This run uses the ASAP7 PDK with modified .lib files. The gates' delay, capacitance and power values were changed, so the results differ from those of the original ASAP7. The other PDK files (.lef, .gds, wire RC) are unchanged.

===== src/rtl/rbm_input_loader.sv =====
// ============================================================================
// Module   : rbm_input_loader
// Purpose  : Serial pixel loader for the RBM core. It packs INPUT_DIM pixels
//            into InputDataPort, holds data_valid until Main finishes, then
//            re-arms for the next image.
// Options  : Define CLAMP_NEG_EN to clamp negative pixels to 0 and large ones
//            to INF before they are stored.
// Revision : 1.0 - initial release
// ============================================================================
`default_nettype none

module rbm_input_loader #(
    parameter int                    BITLENGTH = 12,
    parameter int                    INPUT_DIM = 4,
    parameter logic [BITLENGTH-1:0]  INF       = 12'b0111_1111_1111
) (
    input  logic                           clock,
    input  logic                           reset,
    input  logic [BITLENGTH-1:0]           pixel_in,
    input  logic                           pixel_valid,
    input  logic                           pixel_last,
    output logic                           pixel_ready,
    input  logic                           finish,
    output logic                           data_valid,
    output logic [INPUT_DIM*BITLENGTH-1:0] InputDataPort,
    output logic                           frame_error,
    output logic [15:0]                    image_count
);

    localparam int CNT_W = (INPUT_DIM > 1) ? $clog2(INPUT_DIM) : 1;
    localparam logic [CNT_W-1:0] C_LAST_IDX = CNT_W'(INPUT_DIM - 1);

    typedef enum logic [1:0] {
        LOAD  = 2'd0,
        WAIT  = 2'd1,
        REARM = 2'd2
    } state_t;

    state_t                r_state;
    logic [CNT_W-1:0]      r_cnt;
    logic [BITLENGTH-1:0]  r_buf [INPUT_DIM];
    logic                  r_data_valid;
    logic                  r_frame_error;
    logic [15:0]           r_image_count;
    logic                  r_finish_d;

    logic                  w_accept;
    logic                  w_finish_rise;
    logic                  w_at_last;
    logic [BITLENGTH-1:0]  w_pixel;

    assign pixel_ready   = (r_state == LOAD) && !reset;
    assign w_accept      = pixel_valid && pixel_ready;
    assign w_finish_rise = finish && !r_finish_d;
    assign w_at_last     = (r_cnt == C_LAST_IDX);

`ifdef CLAMP_NEG_EN
    // The upper clamp only bites when INF is overridden below full range.
    always_comb begin
        w_pixel = pixel_in;
        if (pixel_in[BITLENGTH-1]) begin
            w_pixel = '0;
        end else if ($signed(pixel_in) > $signed(INF)) begin
            w_pixel = INF;
        end
    end
`else
    always_comb begin
        w_pixel = pixel_in;
    end
`endif

    always_ff @(posedge clock) begin
        if (reset) begin
            r_state       <= LOAD;
            r_cnt         <= '0;
            r_data_valid  <= 1'b0;
            r_frame_error <= 1'b0;
            r_image_count <= 16'd0;
            r_finish_d    <= 1'b0;
            for (int i = 0; i < INPUT_DIM; i++) begin
                r_buf[i] <= '0;
            end
        end else begin
            r_finish_d    <= finish;
            r_frame_error <= 1'b0;
            case (r_state)
                LOAD: begin
                    if (w_accept) begin
                        r_buf[r_cnt] <= w_pixel;
                        if (w_at_last && pixel_last) begin
                            r_cnt        <= '0;
                            r_data_valid <= 1'b1;
                            r_state      <= WAIT;
                        end else if (w_at_last || pixel_last) begin
                            // Early or missing last: drop the whole image.
                            r_cnt         <= '0;
                            r_frame_error <= 1'b1;
                        end else begin
                            r_cnt <= r_cnt + 1'b1;
                        end
                    end
                end
                WAIT: begin
                    if (w_finish_rise) begin
                        r_data_valid <= 1'b0;
                        if (r_image_count != 16'hFFFF) begin
                            r_image_count <= r_image_count + 16'd1;
                        end
                        r_state <= REARM;
                    end
                end
                REARM: begin
                    r_state <= LOAD;
                end
                default: begin
                    r_state <= LOAD;
                end
            endcase
        end
    end

    generate
        for (genvar g = 0; g < INPUT_DIM; g++) begin : g_pack
            assign InputDataPort[(g+1)*BITLENGTH-1 : g*BITLENGTH] = r_buf[g];
        end
    endgenerate

    assign data_valid  = r_data_valid;
    assign frame_error = r_frame_error;
    assign image_count = r_image_count;

endmodule

`default_nettype wire

===== config.mk =====
export PLATFORM = asap7
export DESIGN_NAME = rbm_input_loader
export DESIGN_NICKNAME = d
export VERILOG_FILES = /design/src/rtl/rbm_input_loader.sv
export SDC_FILE = /design/constraint.sdc
export NUM_CORES = 1
export LEC_CHECK = 0
export BC_NLDM_LIB_FILES = /design/modified/asap7sc7p5t_AO_RVT_FF_nldm_211120.lib /design/modified/asap7sc7p5t_INVBUF_RVT_FF_nldm_220122.lib /design/modified/asap7sc7p5t_OA_RVT_FF_nldm_211120.lib /design/modified/asap7sc7p5t_SIMPLE_RVT_FF_nldm_211120.lib /design/modified/asap7sc7p5t_SEQ_RVT_FF_nldm_220123.lib
export BUFFER_PORTS_ARGS = -buffer_cell BUFx2_ASAP7_75t_R
export CAP_MARGIN = 20
export CORE_UTILIZATION = 58
export CORNER = BC
export DETAILED_ROUTE_END_ITERATION = 10
export GPL_TIMING_DRIVEN = 0
export PLACE_DENSITY = 0.89
export REMOVE_ABC_BUFFERS = 1
export SYNTH_ARGS = -nofsm -noshare
export SYNTH_HDL_FRONTEND = slang
export SYNTH_SLANG_ARGS = --single-unit

===== constraint.sdc =====
# times in ps, capacitances in fF
create_clock -name clock -period 345 [get_ports clock]
set_input_delay 51.75 -clock clock [delete_from_list [all_inputs] [get_ports clock]]
set_output_delay 51.75 -clock clock [all_outputs]
set_load 10 [all_outputs]

===== asap7_excerpts/config.mk =====
# Excerpt of asap7/config.mk
# The design's config.mk overrides what is set with ?=.
export DONT_USE_CELLS          = *x1p*_ASAP7* *xp*_ASAP7*
export DONT_USE_CELLS          += SDF* ICG*
export MIN_ROUTING_LAYER       ?= M2
export MIN_CLK_ROUTING_LAYER   ?= M4
export MAX_ROUTING_LAYER       ?= M7

===== asap7_excerpts/tech.lef =====
# Excerpt of asap7/lef/asap7_tech_1x_201209.lef
LAYER M2
  TYPE ROUTING ;
  DIRECTION HORIZONTAL ;
  WIDTH 0.018 ;
  PITCH 0.045 0.036 ;
END M2
LAYER M3
  TYPE ROUTING ;
  DIRECTION VERTICAL ;
  PITCH 0.036 ;
  WIDTH 0.018 ;
END M3
LAYER M4
  TYPE ROUTING ;
  DIRECTION HORIZONTAL ;
  PITCH 0.048 ;
  WIDTH 0.024 ;
END M4
LAYER M5
  TYPE ROUTING ;
  DIRECTION VERTICAL ;
  PITCH 0.048 ;
  WIDTH 0.024 ;
END M5
LAYER M6
  TYPE ROUTING ;
  DIRECTION HORIZONTAL ;
  PITCH 0.064 ;
  WIDTH 0.032 ;
END M6
LAYER M7
  TYPE ROUTING ;
  DIRECTION VERTICAL ;
  PITCH 0.064 ;
  WIDTH 0.032 ;
  TYPE ROUTING ;
  DIRECTION VERTICAL ;
END M7
# Excerpt of asap7/lef/asap7sc7p5t_28_R_1x_220121a.lef
SITE asap7sc7p5t
  CLASS CORE ;
  SIZE 0.054 BY 0.270 ;
END asap7sc7p5t

===== asap7_excerpts/setRC.tcl =====
# Excerpt of asap7/setRC.tcl
# Resistance in kohm and capacitance in fF, per um of wire. Final timing uses extracted values instead.
set_layer_rc -layer M2 -resistance 4.62311E-02 -capacitance 1.84542E-01
set_layer_rc -layer M3 -resistance 3.63251E-02 -capacitance 1.53955E-01
set_layer_rc -layer M4 -resistance 2.03083E-02 -capacitance 1.89434E-01
set_layer_rc -layer M5 -resistance 1.93005E-02 -capacitance 1.71593E-01
set_layer_rc -layer M6 -resistance 1.18619E-02 -capacitance 1.76146E-01
set_layer_rc -layer M7 -resistance 1.25311E-02 -capacitance 1.47030E-01
set_wire_rc -signal -resistance 3.23151E-02 -capacitance 1.73323E-01
set_wire_rc -clock -resistance 5.13971E-02 -capacitance 1.44549E-01

===== asap7_excerpts/modified/cells.lib =====
/* modified .lib (not the original values) */
/* An excerpt, not the whole library; the values are the modified ones that the flow read. It holds,
   for a selection of cell families, the type with the most total area after synthesis (run 1). Some
   cells of the worst setup path after layout (run 1) are included. Delay tables are given for some
   arcs of that path, cut to the rows and columns near its slews and loads. Further tables are
   examples, with their first few index points only. Units and nominal conditions, the same in each
   file, are given once. Everything else is left out. */
/* /design/modified/asap7sc7p5t_AO_RVT_FF_nldm_211120.lib (modified) */
library (asap7sc7p5t_AO_RVT_FF_nldm_211120) {
  delay_model : table_lookup;
  capacitive_load_unit (1,ff);
  leakage_power_unit : "1pW";
  time_unit : "1ps";
  voltage_unit : "1V";
  nom_voltage : 0.77;
  lu_table_template (delay_template_7x7_x1) {
    variable_1 : input_net_transition;
    variable_2 : total_output_net_capacitance;
  }
  cell (AO32x1_ASAP7_75t_R) {
    area : 0.11664;
    leakage_power () {
      value : 89.9647;
    }
    pin (Y) {
      direction : output;
      function : "(A1 * A2 * A3) + (B1 * B2)";
      max_capacitance : 46.08;
      timing () {
        related_pin : "A1";
        timing_sense : positive_unate;
        timing_type : combinational;
        cell_rise (delay_template_7x7_x1) {
          index_1 ("5, 10, 20");
          index_2 ("0.72, 1.44");
          values ( \
            "10.5322, 12.213", \
            "11.3826, 13.0597", \
            "13.0924, 14.7666" \
          );
        }
      }
    }
    pin (A1) {
      direction : input;
      capacitance : 0.422509;
    }
    pin (A2) {
      direction : input;
      capacitance : 0.357;
    }
    pin (A3) {
      direction : input;
      capacitance : 0.39326;
    }
    pin (B1) {
      direction : input;
      capacitance : 0.369291;
    }
    pin (B2) {
      direction : input;
      capacitance : 0.336748;
    }
  }
}
/* /design/modified/asap7sc7p5t_INVBUF_RVT_FF_nldm_220122.lib (modified) */
library (asap7sc7p5t_INVBUF_RVT_FF_nldm_211120) {
  lu_table_template (delay_template_7x7_x1) {
    variable_1 : input_net_transition;
    variable_2 : total_output_net_capacitance;
  }
  power_lut_template (power_template_7x7_x1) {
    variable_1 : input_transition_time;
    variable_2 : total_output_net_capacitance;
  }
  cell (BUFx2_ASAP7_75t_R) {
    area : 0.0729;
    leakage_power () {
      value : 177.436;
    }
    pin (Y) {
      direction : output;
      function : "A";
      max_capacitance : 92.16;
      timing () {
        related_pin : "A";
        timing_sense : positive_unate;
        timing_type : combinational;
        cell_rise (delay_template_7x7_x1) {
          index_1 ("5, 10");
          index_2 ("11.52, 23.04, 46.08");
          values ( \
            "26.7368, 41.8392, 71.9278", \
            "28.2587, 43.3569, 73.4417" \
          );
        }
        cell_fall (delay_template_7x7_x1) {
          index_1 ("20, 40, 80");
          index_2 ("5.76, 11.52");
          values ( \
            "23.9266, 30.7553", \
            "28.8896, 35.808", \
            "35.733, 42.8429" \
          );
        }
      }
    }
    pin (A) {
      direction : input;
      capacitance : 0.617435;
    }
  }
  cell (INVx1_ASAP7_75t_R) {
    area : 0.04374;
    leakage_power () {
      value : 42.0749;
    }
    pin (Y) {
      direction : output;
      function : "!A";
      max_capacitance : 46.08;
      timing () {
        related_pin : "A";
        timing_sense : negative_unate;
        timing_type : combinational;
        cell_rise (delay_template_7x7_x1) {
          index_1 ("5, 10, 20");
          index_2 ("0.72, 1.44, 2.88");
          values ( \
            "4.63325, 6.39499, 9.84474", \
            "5.95176, 7.89517, 11.3294", \
            "7.81771, 10.3991, 14.4669" \
          );
        }
      }
      internal_power () {
        related_pin : "A";
        rise_power (power_template_7x7_x1) {
          index_1 ("5, 10");
          index_2 ("0.72, 1.44");
          values ( \
            "0.128013, 0.131842", \
            "0.123255, 0.125559" \
          );
        }
      }
    }
    pin (A) {
      direction : input;
      capacitance : 0.499113;
    }
  }
}
/* /design/modified/asap7sc7p5t_OA_RVT_FF_nldm_211120.lib (modified) */
library (asap7sc7p5t_OA_RVT_FF_nldm_211120) {
  lu_table_template (delay_template_7x7_x1) {
    variable_1 : input_net_transition;
    variable_2 : total_output_net_capacitance;
  }
  power_lut_template (power_template_7x7_x1) {
    variable_1 : input_transition_time;
    variable_2 : total_output_net_capacitance;
  }
  cell (OAI21x1_ASAP7_75t_R) {
    area : 0.11664;
    leakage_power () {
      value : 196.885;
    }
    pin (Y) {
      direction : output;
      function : "(!A1 * !A2) + (!B)";
      max_capacitance : 46.08;
      timing () {
        related_pin : "A1";
        timing_sense : negative_unate;
        timing_type : combinational;
        cell_rise (delay_template_7x7_x1) {
          index_1 ("5, 10");
          index_2 ("0.72, 1.44, 2.88");
          values ( \
            "5.87056, 7.34583, 10.2002", \
            "7.02973, 8.48186, 11.3449" \
          );
        }
      }
      internal_power () {
        related_pin : "B";
        when : "(!A1 * A2)";
        rise_power (power_template_7x7_x1) {
          index_1 ("5, 10");
          index_2 ("0.72, 1.44, 2.88");
          values ( \
            "0.466264, 0.47528, 0.487819", \
            "0.455463, 0.460903, 0.472398" \
          );
        }
      }
    }
    pin (A1) {
      direction : input;
      capacitance : 1.32595;
    }
    pin (A2) {
      direction : input;
      capacitance : 1.15444;
    }
    pin (B) {
      direction : input;
      capacitance : 1.47541;
    }
  }
}
/* /design/modified/asap7sc7p5t_SIMPLE_RVT_FF_nldm_211120.lib (modified) */
library (asap7sc7p5t_SIMPLE_RVT_FF_nldm_250407) {
  lu_table_template (delay_template_7x7) {
    variable_1 : input_net_transition;
    variable_2 : total_output_net_capacitance;
  }
  cell (AND3x1_ASAP7_75t_R) {
    area : 0.08748;
    cell_leakage_power : 147.664;
    leakage_power () {
      value : 147.664;
    }
    pin (Y) {
      direction : output;
      function : "(A * B * C)";
      max_capacitance : 46.08;
      timing () {
        related_pin : "A";
        timing_sense : positive_unate;
        timing_type : combinational;
        cell_rise (delay_template_7x7) {
          index_1 ("5, 10");
          index_2 ("0.72, 1.44, 2.88");
          values ( \
            "14.431, 16.7764, 20.7813", \
            "15.5814, 17.9138, 21.9125" \
          );
        }
      }
    }
    pin (A) {
      direction : input;
      capacitance : 0.542257;
    }
    pin (B) {
      direction : input;
      capacitance : 0.508331;
    }
    pin (C) {
      direction : input;
      capacitance : 0.535696;
    }
  }
  cell (NAND2x1_ASAP7_75t_R) {
    area : 0.08748;
    cell_leakage_power : 102.962;
    leakage_power () {
      value : 102.962;
    }
    pin (Y) {
      direction : output;
      function : "(!A) + (!B)";
      max_capacitance : 46.08;
      timing () {
        related_pin : "A";
        timing_sense : negative_unate;
        timing_type : combinational;
        cell_rise (delay_template_7x7) {
          index_1 ("5, 10, 20");
          index_2 ("0.72, 1.44");
          values ( \
            "5.89375, 7.41547", \
            "7.13942, 8.67023", \
            "9.34367, 11.1651" \
          );
        }
      }
    }
    pin (A) {
      direction : input;
      capacitance : 0.971082;
    }
    pin (B) {
      direction : input;
      capacitance : 0.972495;
    }
  }
  cell (NOR2x1_ASAP7_75t_R) {
    area : 0.08748;
    cell_leakage_power : 75.2316;
    leakage_power () {
      value : 75.2316;
    }
    pin (Y) {
      direction : output;
      function : "(!A * !B)";
      max_capacitance : 46.08;
      timing () {
        related_pin : "A";
        timing_sense : negative_unate;
        timing_type : combinational;
        cell_fall (delay_template_7x7) {
          index_1 ("80, 160");
          index_2 ("1.44, 2.88, 5.76");
          values ( \
            "19.5122, 25.3626, 34.8452", \
            "25.6566, 33.2427, 45.7577" \
          );
        }
      }
    }
    pin (A) {
      direction : input;
      capacitance : 1.00228;
    }
    pin (B) {
      direction : input;
      capacitance : 1.01585;
    }
  }
  cell (OR3x1_ASAP7_75t_R) {
    area : 0.08748;
    cell_leakage_power : 91.0084;
    leakage_power () {
      value : 91.0084;
    }
    pin (Y) {
      direction : output;
      function : "(A) + (B) + (C)";
      max_capacitance : 46.08;
      timing () {
        related_pin : "A";
        timing_sense : positive_unate;
        timing_type : combinational;
        cell_rise (delay_template_7x7) {
          index_1 ("5, 10, 20");
          index_2 ("0.72, 1.44, 2.88");
          values ( \
            "6.39074, 7.7223, 10.2181", \
            "7.29101, 8.62426, 11.1249", \
            "8.5207, 9.87315, 12.408" \
          );
        }
      }
    }
    pin (A) {
      direction : input;
      capacitance : 0.705991;
    }
    pin (B) {
      direction : input;
      capacitance : 0.662242;
    }
    pin (C) {
      direction : input;
      capacitance : 0.697969;
    }
  }
  cell (XNOR2x2_ASAP7_75t_R) {
    area : 0.16038;
    cell_leakage_power : 273.226;
    leakage_power () {
      value : 273.226;
    }
    pin (Y) {
      direction : output;
      function : "(A * B) + (!A * !B)";
      max_capacitance : 92.16;
      timing () {
        related_pin : "A";
        timing_sense : non_unate;
        timing_type : combinational;
        cell_rise (delay_template_7x7) {
          index_1 ("5, 10, 20");
          index_2 ("1.44, 2.88, 5.76");
          values ( \
            "15.1368, 16.792, 19.7637", \
            "15.9802, 17.6394, 20.608", \
            "17.4564, 19.1134, 22.0898" \
          );
        }
      }
    }
    pin (A) {
      direction : input;
      capacitance : 0.779213;
    }
    pin (B) {
      direction : input;
      capacitance : 0.730325;
    }
  }
}
/* /design/modified/asap7sc7p5t_SEQ_RVT_FF_nldm_220123.lib (modified) */
library (asap7sc7p5t_SEQ_RVT_FF_nldm_220123) {
  lu_table_template (delay_template_7x7) {
    variable_1 : input_net_transition;
    variable_2 : total_output_net_capacitance;
  }
  power_lut_template (passive_power_template_7x1) {
    variable_1 : input_transition_time;
  }
  cell (DFFHQNx1_ASAP7_75t_R) {
    area : 0.2916;
    leakage_power () {
      value : 281.805;
    }
    pin (QN) {
      direction : output;
      function : "IQN";
      max_capacitance : 46.08;
      timing () {
        related_pin : "CLK";
        timing_sense : non_unate;
        timing_type : rising_edge;
        cell_rise (delay_template_7x7) {
          index_1 ("5, 10, 20");
          index_2 ("0.72, 1.44, 2.88");
          values ( \
            "33.4174, 36.7153, 42.1076", \
            "34.9745, 38.2331, 43.6315", \
            "37.5128, 40.8128, 46.204" \
          );
        }
      }
    }
    pin (CLK) {
      direction : input;
      capacitance : 0.558551;
      internal_power () {
        when : "(!D * !QN)";
        fall_power (passive_power_template_7x1) {
          index_1 ("5, 10, 20");
          values ( \
            "0.912422, 0.905057, 0.898503" \
          );
        }
      }
    }
    pin (D) {
      direction : input;
      capacitance : 0.664844;
    }
    ff (IQN,IQNN) {
      clocked_on : "CLK";
      next_state : "!D";
    }
  }
}

Results with the modified .lib:
==> After elaboration in Yosys (flattened, before gate mapping) <==
Memories as Yosys holds them, arrays and structs flattened.
Index checks and enable logic that the tools add are counted.
{ "totals": {"reg_bits": 23, "latchBits": 0, "mem_bits_rw": 48, "rom_bits": 0, "elab_cells": 52, "n_memories": 1} }
{ "classes": {"addsub": 2, "n_mul": 0, "n_div": 0, "n_lt_le_gt_ge": 0, "n_eq_ne": 6, "n_shift": 0, "mux": 20, "n_bitwise": 2, "n_reduce_logical": 15} }
{ "memory_table": {"columns": ["name", "words", "word_bits", "read_ports", "rd_clocked_by_memory_dff", "wr", "line_no", "rtl"], "rows": [
  ["r_buf", 4, 12, 4, 0, 4, "41", "logic [BITLENGTH-1:0] r_buf [INPUT_DIM];"]
]} }
{ "op_table": {"columns": ["op", "count"], "rows": [
  ["adder 16 x 1 -> 16 bit (second input constant)", 1],
  ["inequality test 16 bit (second input constant)", 1],
  ["two-way mux 12 bit", 1],
  ["two-way mux 2 bit", 6],
  ["OR reduction 12 bit", 1],
  ["two-way mux 1 bit", 11],
  ["AND reduction 3 bit", 2],
  ["logical AND 1 bit", 4],
  ["inequality test 2 bit (second input constant)", 2],
  ["case mux 2 bit (2 select lines)", 1],
  ["AND reduction 4 bit", 1],
  ["OR reduction 4 bit", 1],
  ["adder 2 x 1 -> 2 bit (second input constant)", 1],
  ["equality test 2 x 1 -> 1 bit (second input constant)", 1],
  ["equality test 2 bit (second input constant)", 1],
  ["logical NOT 1 bit", 2],
  ["logical NOT 2 bit", 1],
  ["inequality test 2 x 1 -> 1 bit (second input constant)", 1],
  ["inverter 1 bit", 2],
  ["case mux 1 bit (2 select lines)", 1],
  ["AND reduction 2 bit", 1],
  ["nonzero test 2 bit", 1],
  ["logical OR 1 bit", 1]
]} }

==> Depth between registers and ports, before layout <==
Gate-level depths: netlist (run 1).
{ "depth": {"depth_word": 9, "ltp_mapped": 7} }

==> Least setup slack after synthesis (run 1) <==
Ideal clock, no wire load.
{ "synth_timing": {"path_kind": "input -> register", "start": "input reset", "end": "memory r_buf[0][10]", "setup_ps": 14.7, "arrival_ps": 167.0, "required_time_ps": 330.3, "setup_slack_ps": 163.3, "cell_stages": 6, "n_path_buf": 2, "path_cell_list": "BUFx3 NOR2x1 AND2x2 AND3x1 BUFx2 AO22x2"} }
{ "synth_rtl": {"columns": ["element", "line_no", "rtl"], "rows": [
  ["from (decl)", "18", "input logic reset,"],
  ["to (decl)", "41", null]
]} }

==> Worst setup path in the final report (run 1) <==
{ "layout_timing": {"start": "input reset", "end": "output pixel_ready"} }
{ "layout_between": {"elab_chain_cells": 2} }
{ "layout_lines": {"columns": ["element", "line_no", "rtl"], "rows": [
  ["logical NOT 1 bit", "52", "assign pixel_ready = (r_state == LOAD) && !reset;"],
  ["logical AND 1 bit", "52", null],
  ["to (decl)", "22", "output logic pixel_ready,"]
]} }
Every way passes these cells.

==> The excerpt's cells in the synthesized netlist (run 1) <==
{ "synth_cells_by_type": {"columns": ["cell_type", "count", "total_area_um2"], "rows": [
  ["DFFHQNx1", 71, 20.704],
  ["OAI21x1", 28, 3.266],
  ["INVx1", 71, 3.106],
  ["BUFx2", 23, 1.677],
  ["AO32x1", 13, 1.516],
  ["NOR2x1", 10, 0.875],
  ["XNOR2x2", 5, 0.802],
  ["AND3x1", 9, 0.787],
  ["OR3x1", 8, 0.700],
  ["NAND2x1", 5, 0.437],
  ["types not in the excerpt (20)", 89, 9.827],
  ["total", 332, 43.696]
]} }

==> Slew, load and delay along the final worst setup path (run 1) <==
Extracted parasitics: loads include the wires, and delays are computed at the effective capacitance, not at the whole load.
{ "layout_path_start": {"path_kind": "input -> output", "port_arrival_ps": 51.8} }
{ "layout_path_arcs": {"columns": ["cell_type", "arc", "edge_in_out", "wire_delay_in_ps", "input_transition_ps", "fanout", "load_fF", "arc_delay_ps"], "rows": [
  ["BUFx2", "A -> Y", "rise -> rise", 0.0, 0.2, 33, 41.42, 57.6],
  ["NOR2x1", "A -> Y", "rise -> fall", 16.5, 144.3, 3, 1.86, 26.5],
  ["BUFx2", "A -> Y", "fall -> fall", 0.2, 31.8, 1, 10.28, 31.7]
]} }
{ "layout_path_end": {"arrival_ps": 185.2, "required_time_ps": 293.2, "setup_slack_ps": 108.0} }

Results with the modified .lib:
==> results.py, run 1 <==
metrics = {
    "placed_design": {
        "place_inst": 446,
        "placed_area_sq_um": 49.0,
        "gp_congestion": 0.508,
        "hpwl_um": 595,
        "portBuffers": 83,
    },
    "sta": {
        "hold_violations": 0,
        "finalSetupTns_ps": 0,
        "hold_slack_ps": 10.0,
        "max_slew_margin": 0.549,
        "fin_crit_sh": 0.687,
        "max_freq_mhz": 4220,
        "period_needed_ps": 237,
        "rsz0062_at_grt": "false",
        "setup_viol": 0,
        "tightest_slew_ps": 144,
        "slew_violations": 0,
        "fin_worst_skew_ps": 4.70,
    },
    "routing": {
        "vias": 3107,
        "drc": 0,
        "dr.pass1.iters": 3,
        "viasPerCell": 6.73,
        "antenna_left": 0,
        "wl_per_cell_um": 1.77,
        "wl_um": 816,
        "first_iter_violations": 60,
    },
    "clocking": {
        "cts_resized": 0,
        "cts_tree": "built",
        "cts_hold_buf": 0,
        "cts-htree-levels": 3,
        "cts_num_sinks": 71,
        "cts_max_path_buffers": 2,
        "cts_setup_buffers": 0,
        "clk_pin_slew_ps": 31,
        "clkLatencyLatePin_ps": 48,
        "root_buffer": "BUFx2",
        "cts_inserted_buffers": 9,
    },
    "worst_setup_path": {
        "worstSetupPathType": "in2out",
        "cp-end-kind": "output pin",
        "worstPathArrival_ps": 185,
        "worstReg2RegEnd": "r_buf[2][10]",
        "worst-path-max-fanout": 33,
        "setup.worst_path.end": "pixel_ready",
        "ff2ff_path_depth": 5,
        "timing.critical_path.from": "reset",
        "startpoint_type": "input port",
        "r2r_start": "r_state[1]",
        "critPathRequiredTime_ps": 293,
        "r2r_slack_ps": 167,
    },
    "final_layout": {
        "layoutNonFillerInstCount": 462,
        "final_cell_mix": "92 x BUFx2, 71 x INVx1, 71 x DFFHQNx1, 28 x OAI21x1, 27 x OA21x2",
        "diodes": 0,
        "synthToLayoutAreaGrowth_pct": 16.4,
        "fillCellCount": 368,
        "seq_area_sq_um": 20.7,
        "fin_area_sq_um": 50.8,
        "finalNetCount": 412,
        "drive_gt1_frac": 0.400,
        "multi_input_area_sq_um": 17.3,
        "final_common_cell": "BUFx2",
    },
    "floorplan": {
        "ios": 84,
        "die_w_um": 10.7,
        "dieArea_sq_um": 114,
        "core_sq_um": 72.3,
        "row_count": 31,
        "start_util": 0.604,
        "die_h_um": 10.7,
    },
    "min_path": {
        "hold_class": "in2reg",
    },
    "synthesis": {
        "synth.cell_area_sq_um": 43.7,
        "yosys-top-cells-area": "DFFHQNx1 47%, OAI21x1 7.5%, INVx1 7.1%, OA21x2 6.3%, BUFx2 3.8%",
        "post_synth.cell_area_avg_sq_um": 0.132,
        "synth_top_area_cell": "DFFHQNx1",
        "synth-seq-cells": 71,
        "yosys.area.top_type_share": 0.474,
        "synth_cell_types": 30,
        "synth_seq_area_share": 0.474,
        "synthCells": 332,
        "yosysWarnings": 1,
    },
    "grt": {
        "gr-total-overflow": 0,
        "first_global_vias": 2847,
        "use_m4": 0.0393,
        "grt.busiest_layer": "M2",
        "grt_max_degree": 34,
        "track_usage": 0.0898,
        "grt_pass1_wl_um": 1300,
        "m2_usage": 0.194,
        "m3_usage": 0.172,
    },
    "pwr": {
        "power_leakage_nw": 56.2,
        "vdd_drop_max_mv": 3.37,
        "powerDensity_nw_per_um2": 13100,
        "totalPowerFinal_mw": 0.669,
    },
    "outcome": {
        "outcome": "finished clean",
    },
    "flow_run": {
        "drv_cap": 0,
    },
}
-- logic make-up (layout without fill, tap and decap cells) --
family | after synthesis | in the layout | synth area share
AO/OA/AOI/OAI | 93 | 93 | 0.243
XOR/XNOR | 6 | 6 | 0.0224
buffers and inverters | 103 | 171 | 0.131
flip-flops | 71 | 71 | 0.474
AND/OR/NAND/NOR | 59 | 59 | 0.130
-- through the flow --
step | setup slack [ps] | utilization
floorplan | 178 | -
global placement | 104 | 0.678
detailed placement | 103 | 0.678
CTS | 116 | 0.703
global route | 108 | 0.703
finish | 108 | 0.703
-- area by class of cell --
cell class / count / area share
clock buffers: 9 / 0.0129
clock inverters: 7 / 0.0232
inverters: 72 / 0.0622
multi-input cells: 158 / 0.340
flip-flops and latches: 71 / 0.407
well taps: 62 / 0.0356
repair buffers: 83 / 0.119
-- how the worst min path moves through the flow --
stage,cells after the start,slack (ps),startpoint,endpoint
5_1_grt,2,7,pixel_in[11],r_buf[0][11]
4_1_cts,2,10,pixel_in[8],r_buf[0][8]
2_1_floorplan,1,32,image_count[15],image_count[15]
6_report,2,10,pixel_in[11],r_buf[0][11]
3_3_place_gp,1,34,image_count[15],image_count[15]
3_5_place_dp,1,34,image_count[15],image_count[15]
-- synthesized netlist by cell type, drive strengths merged --
cell type	count
AND2	8
AND3	9
AND4	3
AND5	2
AO21	6
AO22	12
AO32	13
AOI21	2
BUF	31
DFFHQN	71
INV	72
NAND2	6
NOR2	10
NOR3	2
OA21	27
OA211	5
OAI21	28
OR2	1
OR3	8
OR4	7
OR5	3
XNOR2	6
-- worst max-delay path: stages --
cell    delay [ps]
BUFx2           58
NOR2x1          26
BUFx2           32
-- layer usage --
layer  share of wire  wire length, um  up-vias
M1                 -                -     1210
M2              0.37              303     1649
M3              0.46              376      193
M4              0.11               90       55
M5             0.058               47        0
M6                 0                0        0
M7                 0                0        -
-- power breakdown --
group | switching [mW] | internal (mW)
Clock | 0.131 | 0.0525
Combinational | 0.0535 | 0.0257
Sequential | 0.00508 | 0.401
-- sequential cells by signal, summed over array words and instances (netlist names) --
register and flops:
r_cnt 2, data_valid 1, r_state 2, r_buf 48, r_finish_d 1, frame_error 1
image_count 16
No activity file was read; power rests on OpenSTA's default activity.
==> inputs of run 2 (changes only) <==
--- a/config.mk
+++ b/config.mk
@@ -8,11 +8,11 @@
 export BC_NLDM_LIB_FILES = /design/modified/asap7sc7p5t_AO_RVT_FF_nldm_211120.lib /design/modified/asap7sc7p5t_INVBUF_RVT_FF_nldm_220122.lib /design/modified/asap7sc7p5t_OA_RVT_FF_nldm_211120.lib /design/modified/asap7sc7p5t_SIMPLE_RVT_FF_nldm_211120.lib /design/modified/asap7sc7p5t_SEQ_RVT_FF_nldm_220123.lib
 export BUFFER_PORTS_ARGS = -buffer_cell BUFx2_ASAP7_75t_R
 export CAP_MARGIN = 20
-export CORE_UTILIZATION = 58
+export CORE_UTILIZATION = 49
 export CORNER = BC
 export DETAILED_ROUTE_END_ITERATION = 10
 export GPL_TIMING_DRIVEN = 0
-export PLACE_DENSITY = 0.89
+export PLACE_DENSITY = 0.81
 export REMOVE_ABC_BUFFERS = 1
 export SYNTH_ARGS = -nofsm -noshare
 export SYNTH_HDL_FRONTEND = slang
==> constraint.sdc (replaced) <==
# times in ps, capacitances in fF
create_clock -name clock -period 195 [get_ports clock]
set_input_delay 29.25 -clock clock [delete_from_list [all_inputs] [get_ports clock]]
set_output_delay 29.25 -clock clock [all_outputs]
set_load 10 [all_outputs]
Results with the modified .lib:
==> run 2 against run 1 <==
First-iteration DRC count is 6.7% higher. Die area is 15% higher. Clock skew is 0.77 ps lower. Worst setup slack got worse by 100 ps. Routed wire length shrank 1.7%. Sequential share of layout area shrank 0.67 points. Combinational power increased by 86%. Clock power is 68% higher. Via count shrank 3.2%. Non-clock buffer count grew 17. Final cell count up 4.8%. Sequential cell count stayed put. Critical path type unchanged.
==> results.py, run 2 (synthesis results as in run 1) <==
metrics = {
    "pwr": {
        "power_leakage_nw": 57.6,
        "totalPowerFinal_mw": 1.17,
        "powerDensity_nw_per_um2": 22700,
        "vdd_drop_max_mv": 5.98,
    },
    "clocking": {
        "cts_tree": "built",
        "root_buffer": "BUFx2",
        "clkLatencyLatePin_ps": 46,
        "cts_max_path_buffers": 2,
        "cts_resized": 0,
        "cts_hold_buf": 14,
        "cts_setup_buffers": 0,
        "clk_pin_slew_ps": 28,
        "cts_inserted_buffers": 9,
        "cts_num_sinks": 71,
        "cts-htree-levels": 3,
    },
    "grt": {
        "grt_pass1_wl_um": 1310,
        "first_global_vias": 2852,
        "track_usage": 0.0758,
        "grt_max_degree": 34,
        "gr-total-overflow": 0,
    },
    "routing": {
        "antenna_left": 0,
        "dr.pass1.iters": 2,
        "first_iter_violations": 64,
        "wl_um": 802,
        "vias": 3008,
        "viasPerCell": 6.21,
        "drc": 0,
        "wl_per_cell_um": 1.66,
    },
    "final_layout": {
        "fillCellCount": 468,
        "seq_area_sq_um": 20.7,
        "synthToLayoutAreaGrowth_pct": 18.3,
        "final_common_cell": "BUFx2",
        "diodes": 0,
        "largest_reg_flops": 48,
        "layoutNonFillerInstCount": 484,
        "drive_gt1_frac": 0.423,
        "final_util": 0.599,
        "top_register": "r_buf",
        "final_cell_mix": "110 x BUFx2, 71 x INVx1, 71 x DFFHQNx1, 28 x OAI21x1, 27 x OA21x2",
        "fin_area_sq_um": 51.7,
        "finalNetCount": 429,
        "multi_input_area_sq_um": 17.3,
    },
    "placed_design": {
        "place_inst": 452,
        "placed_area_sq_um": 49.2,
        "gp_congestion": 0.524,
        "hpwl_um": 584,
        "portBuffers": 83,
        "pre_cts_slack_ps": -26.8,
    },
    "worst_setup_path": {
        "startpoint_type": "input port",
        "cp-end-kind": "output pin",
        "worstPathArrival_ps": 158,
        "r2r_slack_ps": 19,
        "worst-path-max-fanout": 33,
        "critPathRequiredTime_ps": 166,
        "worstSetupPathType": "in2out",
    },
    "sta": {
        "fin_worst_skew_ps": 3.93,
        "max_freq_mhz": 5340,
        "max_slew_margin": 0.562,
        "period_needed_ps": 187,
        "hold_violations": 0,
        "rsz0062_at_grt": "false",
        "tightest_slew_ps": 140,
        "setup_viol": 0,
        "slew_violations": 0,
        "setup_ws_ps": 7.77,
        "fin_crit_sh": 0.960,
    },
    "flow_run": {
        "drv_cap": 0,
    },
    "floorplan": {
        "die_w_um": 11.4,
        "core_sq_um": 86.3,
        "ios": 84,
        "die_h_um": 11.4,
        "dieArea_sq_um": 131,
        "start_util": 0.507,
        "row_count": 34,
    },
    "min_path": {
        "hold_class": "in2reg",
    },
    "outcome": {
        "outcome": "finished clean",
    },
}
run 2: worst paths after layout:
| check | startpoint | endpoint | cells after the start |
|---|---|---|---|
| max | reset | pixel_ready | 3 |
| min reg2reg | image_count[15] | image_count[15] | 1 |
| min | pixel_in[1] | r_buf[0][1] | 3 |
| max reg2reg | r_state[1] | r_buf[2][7] | 5 |
run 2: area by class of cell:
type                            count  area share
Timing Repair Buffer              100       0.141
Clock buffer                       12      0.0186
Tap cell                           68      0.0384
Inverter                           72      0.0612
Sequential cell                    71       0.401
Clock inverter                      3     0.00592
Multi-Input combinational cell    158       0.334
run 2: power by group:
part	switching [mW]	internal [mW]
sequential	0.00895	0.709
clock	0.203	0.104
combinational	0.0958	0.0511
total	0.308	0.864
run 2: per-layer routing:
layer | vias to the layer above | wire length, um | global-route usage
M1 | 1243 | - | -
M2 | 1566 | 327 | 0.163
M3 | 155 | 370 | 0.143
M4 | 44 | 70 | 0.0331
M5 | 0 | 34 | 0.0333
M6 | 0 | 0 | 0
M7 | - | 0 | 0
run 2: worst max-delay path: stages:
cell	delay, ps
BUFx2	57
NOR2x1	26
BUFx2	31
run 2: metrics by stage:
| step | setup TNS, ps | hold slack (ps) |
|---|---|---|
| floorplan | 0 | 22.7 |
| global placement | -734 | 33.2 |
| detailed placement | -767 | 34.6 |
| CTS | 0 | 0.0102 |
| global route | 0 | 0.00983 |
| finish | 0 | 1.90 |
==> inputs of run 3 (changes only) <==
--- a/config.mk
+++ b/config.mk
@@ -6,7 +6,7 @@
 export NUM_CORES = 1
 export LEC_CHECK = 0
 export BC_NLDM_LIB_FILES = /design/modified/asap7sc7p5t_AO_RVT_FF_nldm_211120.lib /design/modified/asap7sc7p5t_INVBUF_RVT_FF_nldm_220122.lib /design/modified/asap7sc7p5t_OA_RVT_FF_nldm_211120.lib /design/modified/asap7sc7p5t_SIMPLE_RVT_FF_nldm_211120.lib /design/modified/asap7sc7p5t_SEQ_RVT_FF_nldm_220123.lib
-export BUFFER_PORTS_ARGS = -buffer_cell BUFx2_ASAP7_75t_R
+export BUFFER_PORTS_ARGS = -buffer_cell BUFx4_ASAP7_75t_R
 export CAP_MARGIN = 20
 export CORE_UTILIZATION = 49
 export CORNER = BC
Results with the modified .lib:
==> run 3 against run 2 <==
Final cell count decreased by 0.41%. Non-clock buffer count decreased by 3. Worst setup slack improved by 2.2 ps. Combinational power increased by 9%. Routed wire length increased by 1.7%. Sequential share of layout area decreased by 2.5 points. Critical path depth unchanged. Global-route usage increased by 0.17 points. Count of clock-buffer cells in the layout unchanged. Sequential cell count unchanged. Critical path type is now reg2out. Largest power group unchanged. Highest routed layer unchanged.
==> results.py, run 3 (synthesis results as in run 1) <==
metrics = {
    "worst_setup_path": {
        "timing.critical_path.from": "r_state[1]",
        "worstSetupPathType": "reg2out",
        "startpoint_type": "flop",
        "r2r_start": "r_state[0]",
        "critPathRequiredTime_ps": 166,
        "cp-end-kind": "output pin",
        "r2r_slack_ps": 19,
        "worst-path-max-fanout": 6,
        "setup.worst_path.end": "pixel_ready",
        "worstPathArrival_ps": 156,
        "worstReg2RegEnd": "r_buf[2][10]",
        "ff2ff_path_depth": 5,
    },
    "clocking": {
        "clk_pin_slew_ps": 29,
        "cts_setup_buffers": 0,
        "cts_num_sinks": 71,
        "clkLatencyLatePin_ps": 47,
        "cts_hold_buf": 14,
        "cts_inserted_buffers": 9,
        "cts-htree-levels": 3,
        "cts_tree": "built",
        "cts_resized": 0,
        "cts_max_path_buffers": 2,
        "root_buffer": "BUFx2",
    },
    "floorplan": {
        "start_util": 0.507,
        "row_count": 34,
        "die_w_um": 11.4,
        "ios": 84,
        "dieArea_sq_um": 131,
        "core_sq_um": 86.3,
        "die_h_um": 11.4,
    },
    "routing": {
        "wl_per_cell_um": 1.69,
        "wl_um": 816,
        "dr.pass1.iters": 4,
        "antenna_left": 0,
        "first_iter_violations": 58,
        "vias": 3059,
        "drc": 0,
        "viasPerCell": 6.35,
    },
    "pwr": {
        "p_clk_frac": 0.344,
        "p_sw_frac": 0.249,
        "internal_power_mw": 1.00,
        "power_frac_seq": 0.537,
        "power_leakage_nw": 65.1,
        "powerDensity_nw_per_um2": 24300,
        "vdd_drop_max_mv": 8.41,
        "comb_power_share": 0.120,
        "p_sw_mw": 0.334,
        "totalPowerFinal_mw": 1.34,
    },
    "placed_design": {
        "placed_area_sq_um": 51.6,
        "gp_congestion": 0.526,
        "portBuffers": 83,
        "place_inst": 452,
        "hpwl_um": 588,
    },
    "final_layout": {
        "top_register": "r_buf",
        "largest_reg_flops": 48,
        "layoutNonFillerInstCount": 482,
        "final_cell_mix": "83 x BUFx4, 71 x INVx1, 71 x DFFHQNx1, 28 x OAI21x1, 27 x OA21x2",
        "synthToLayoutAreaGrowth_pct": 26.2,
        "final_common_cell": "BUFx4",
        "fin_area_sq_um": 55.1,
        "final_util": 0.639,
        "finalNetCount": 426,
        "drive_gt1_frac": 0.420,
        "diodes": 0,
    },
    "grt": {
        "first_global_vias": 2942,
        "grt_pass1_wl_um": 1350,
        "grt_max_degree": 34,
        "track_usage": 0.0775,
        "gr-total-overflow": 0,
    },
    "flow_run": {
        "drv_cap": 0,
    },
    "sta": {
        "max_freq_mhz": 5400,
        "max_slew_margin": 0.609,
        "rsz0062_at_grt": "false",
        "hold_slack_ps": 3.63,
        "fin_worst_skew_ps": 3.82,
        "tightest_slew_ps": 125,
        "period_needed_ps": 185,
        "hold_violations": 0,
        "setup_viol": 0,
        "fin_crit_sh": 0.949,
        "slew_violations": 0,
    },
    "min_path": {
        "hold_class": "in2reg",
        "min_delay_path_depth": 3,
    },
    "outcome": {
        "outcome": "finished clean",
    },
}
run 3: cell count changes in the layout (fill, tap and decap cells not counted), sizes merged:
cell and delta:
BUF -3, CKINVDC +2, INV -1
run 3: through the flow:
stage | setup slack (ps) | setup TNS, ps
after floorplan | 28.4 | 0
after global placement | -3.79 | -56.7
after detailed placement | -5.38 | -74.8
after CTS | 9.53 | 0
after global routing | 2.20 | 0
final | 9.97 | 0
run 3: metal layers:
layer  routed length, um  global-route usage  vias to the layer above  part of all wire
M7                     0                   0                        -                 0
M6                     0                   0                        0                 0
M5                    34              0.0308                        0             0.042
M4                    70              0.0295                       42             0.086
M3                   384               0.148                      166              0.47
M2                   327               0.172                     1613              0.40
M1                     -                   -                     1238                 -
run 3: worst min-delay path by stage:
stage / startpoint / endpoint
5_1_grt: pixel_in[8] / r_buf[0][8]
6_report: pixel_valid / data_valid
3_3_place_gp: image_count[15] / image_count[15]
4_1_cts: pixel_valid / data_valid
2_1_floorplan: reset / image_count[15]
3_5_place_dp: image_count[15] / image_count[15]
run 3: power groups by stage:
stage | sequential, mW | clock (mW) | combinational (mW)
final | 0.718 | 0.460 | 0.160
after global routing | 0.719 | 0.481 | 0.165
after CTS | 0.718 | 0.463 | 0.161
after detailed placement | 0.745 | 0 | 0.154
after global placement | 0.745 | 0 | 0.153
after floorplan | 0.745 | 0 | 0.0979
run 3: final cells by class:
class | instances | area (sq um)
fill | 448 | 31.1
sequential | 71 | 20.7
multi-input combinational | 158 | 17.3
timing repair buffer | 97 | 9.49
inverter | 72 | 3.16
tap | 68 | 1.98
clock buffer | 12 | 1.65
clock inverter | 4 | 0.875
run 3: worst max-delay path, stage by stage, from the launching register on:
cell	delay, ps
DFFHQNx1	50
NAND2x1	16
NOR2x1	11
BUFx4	30
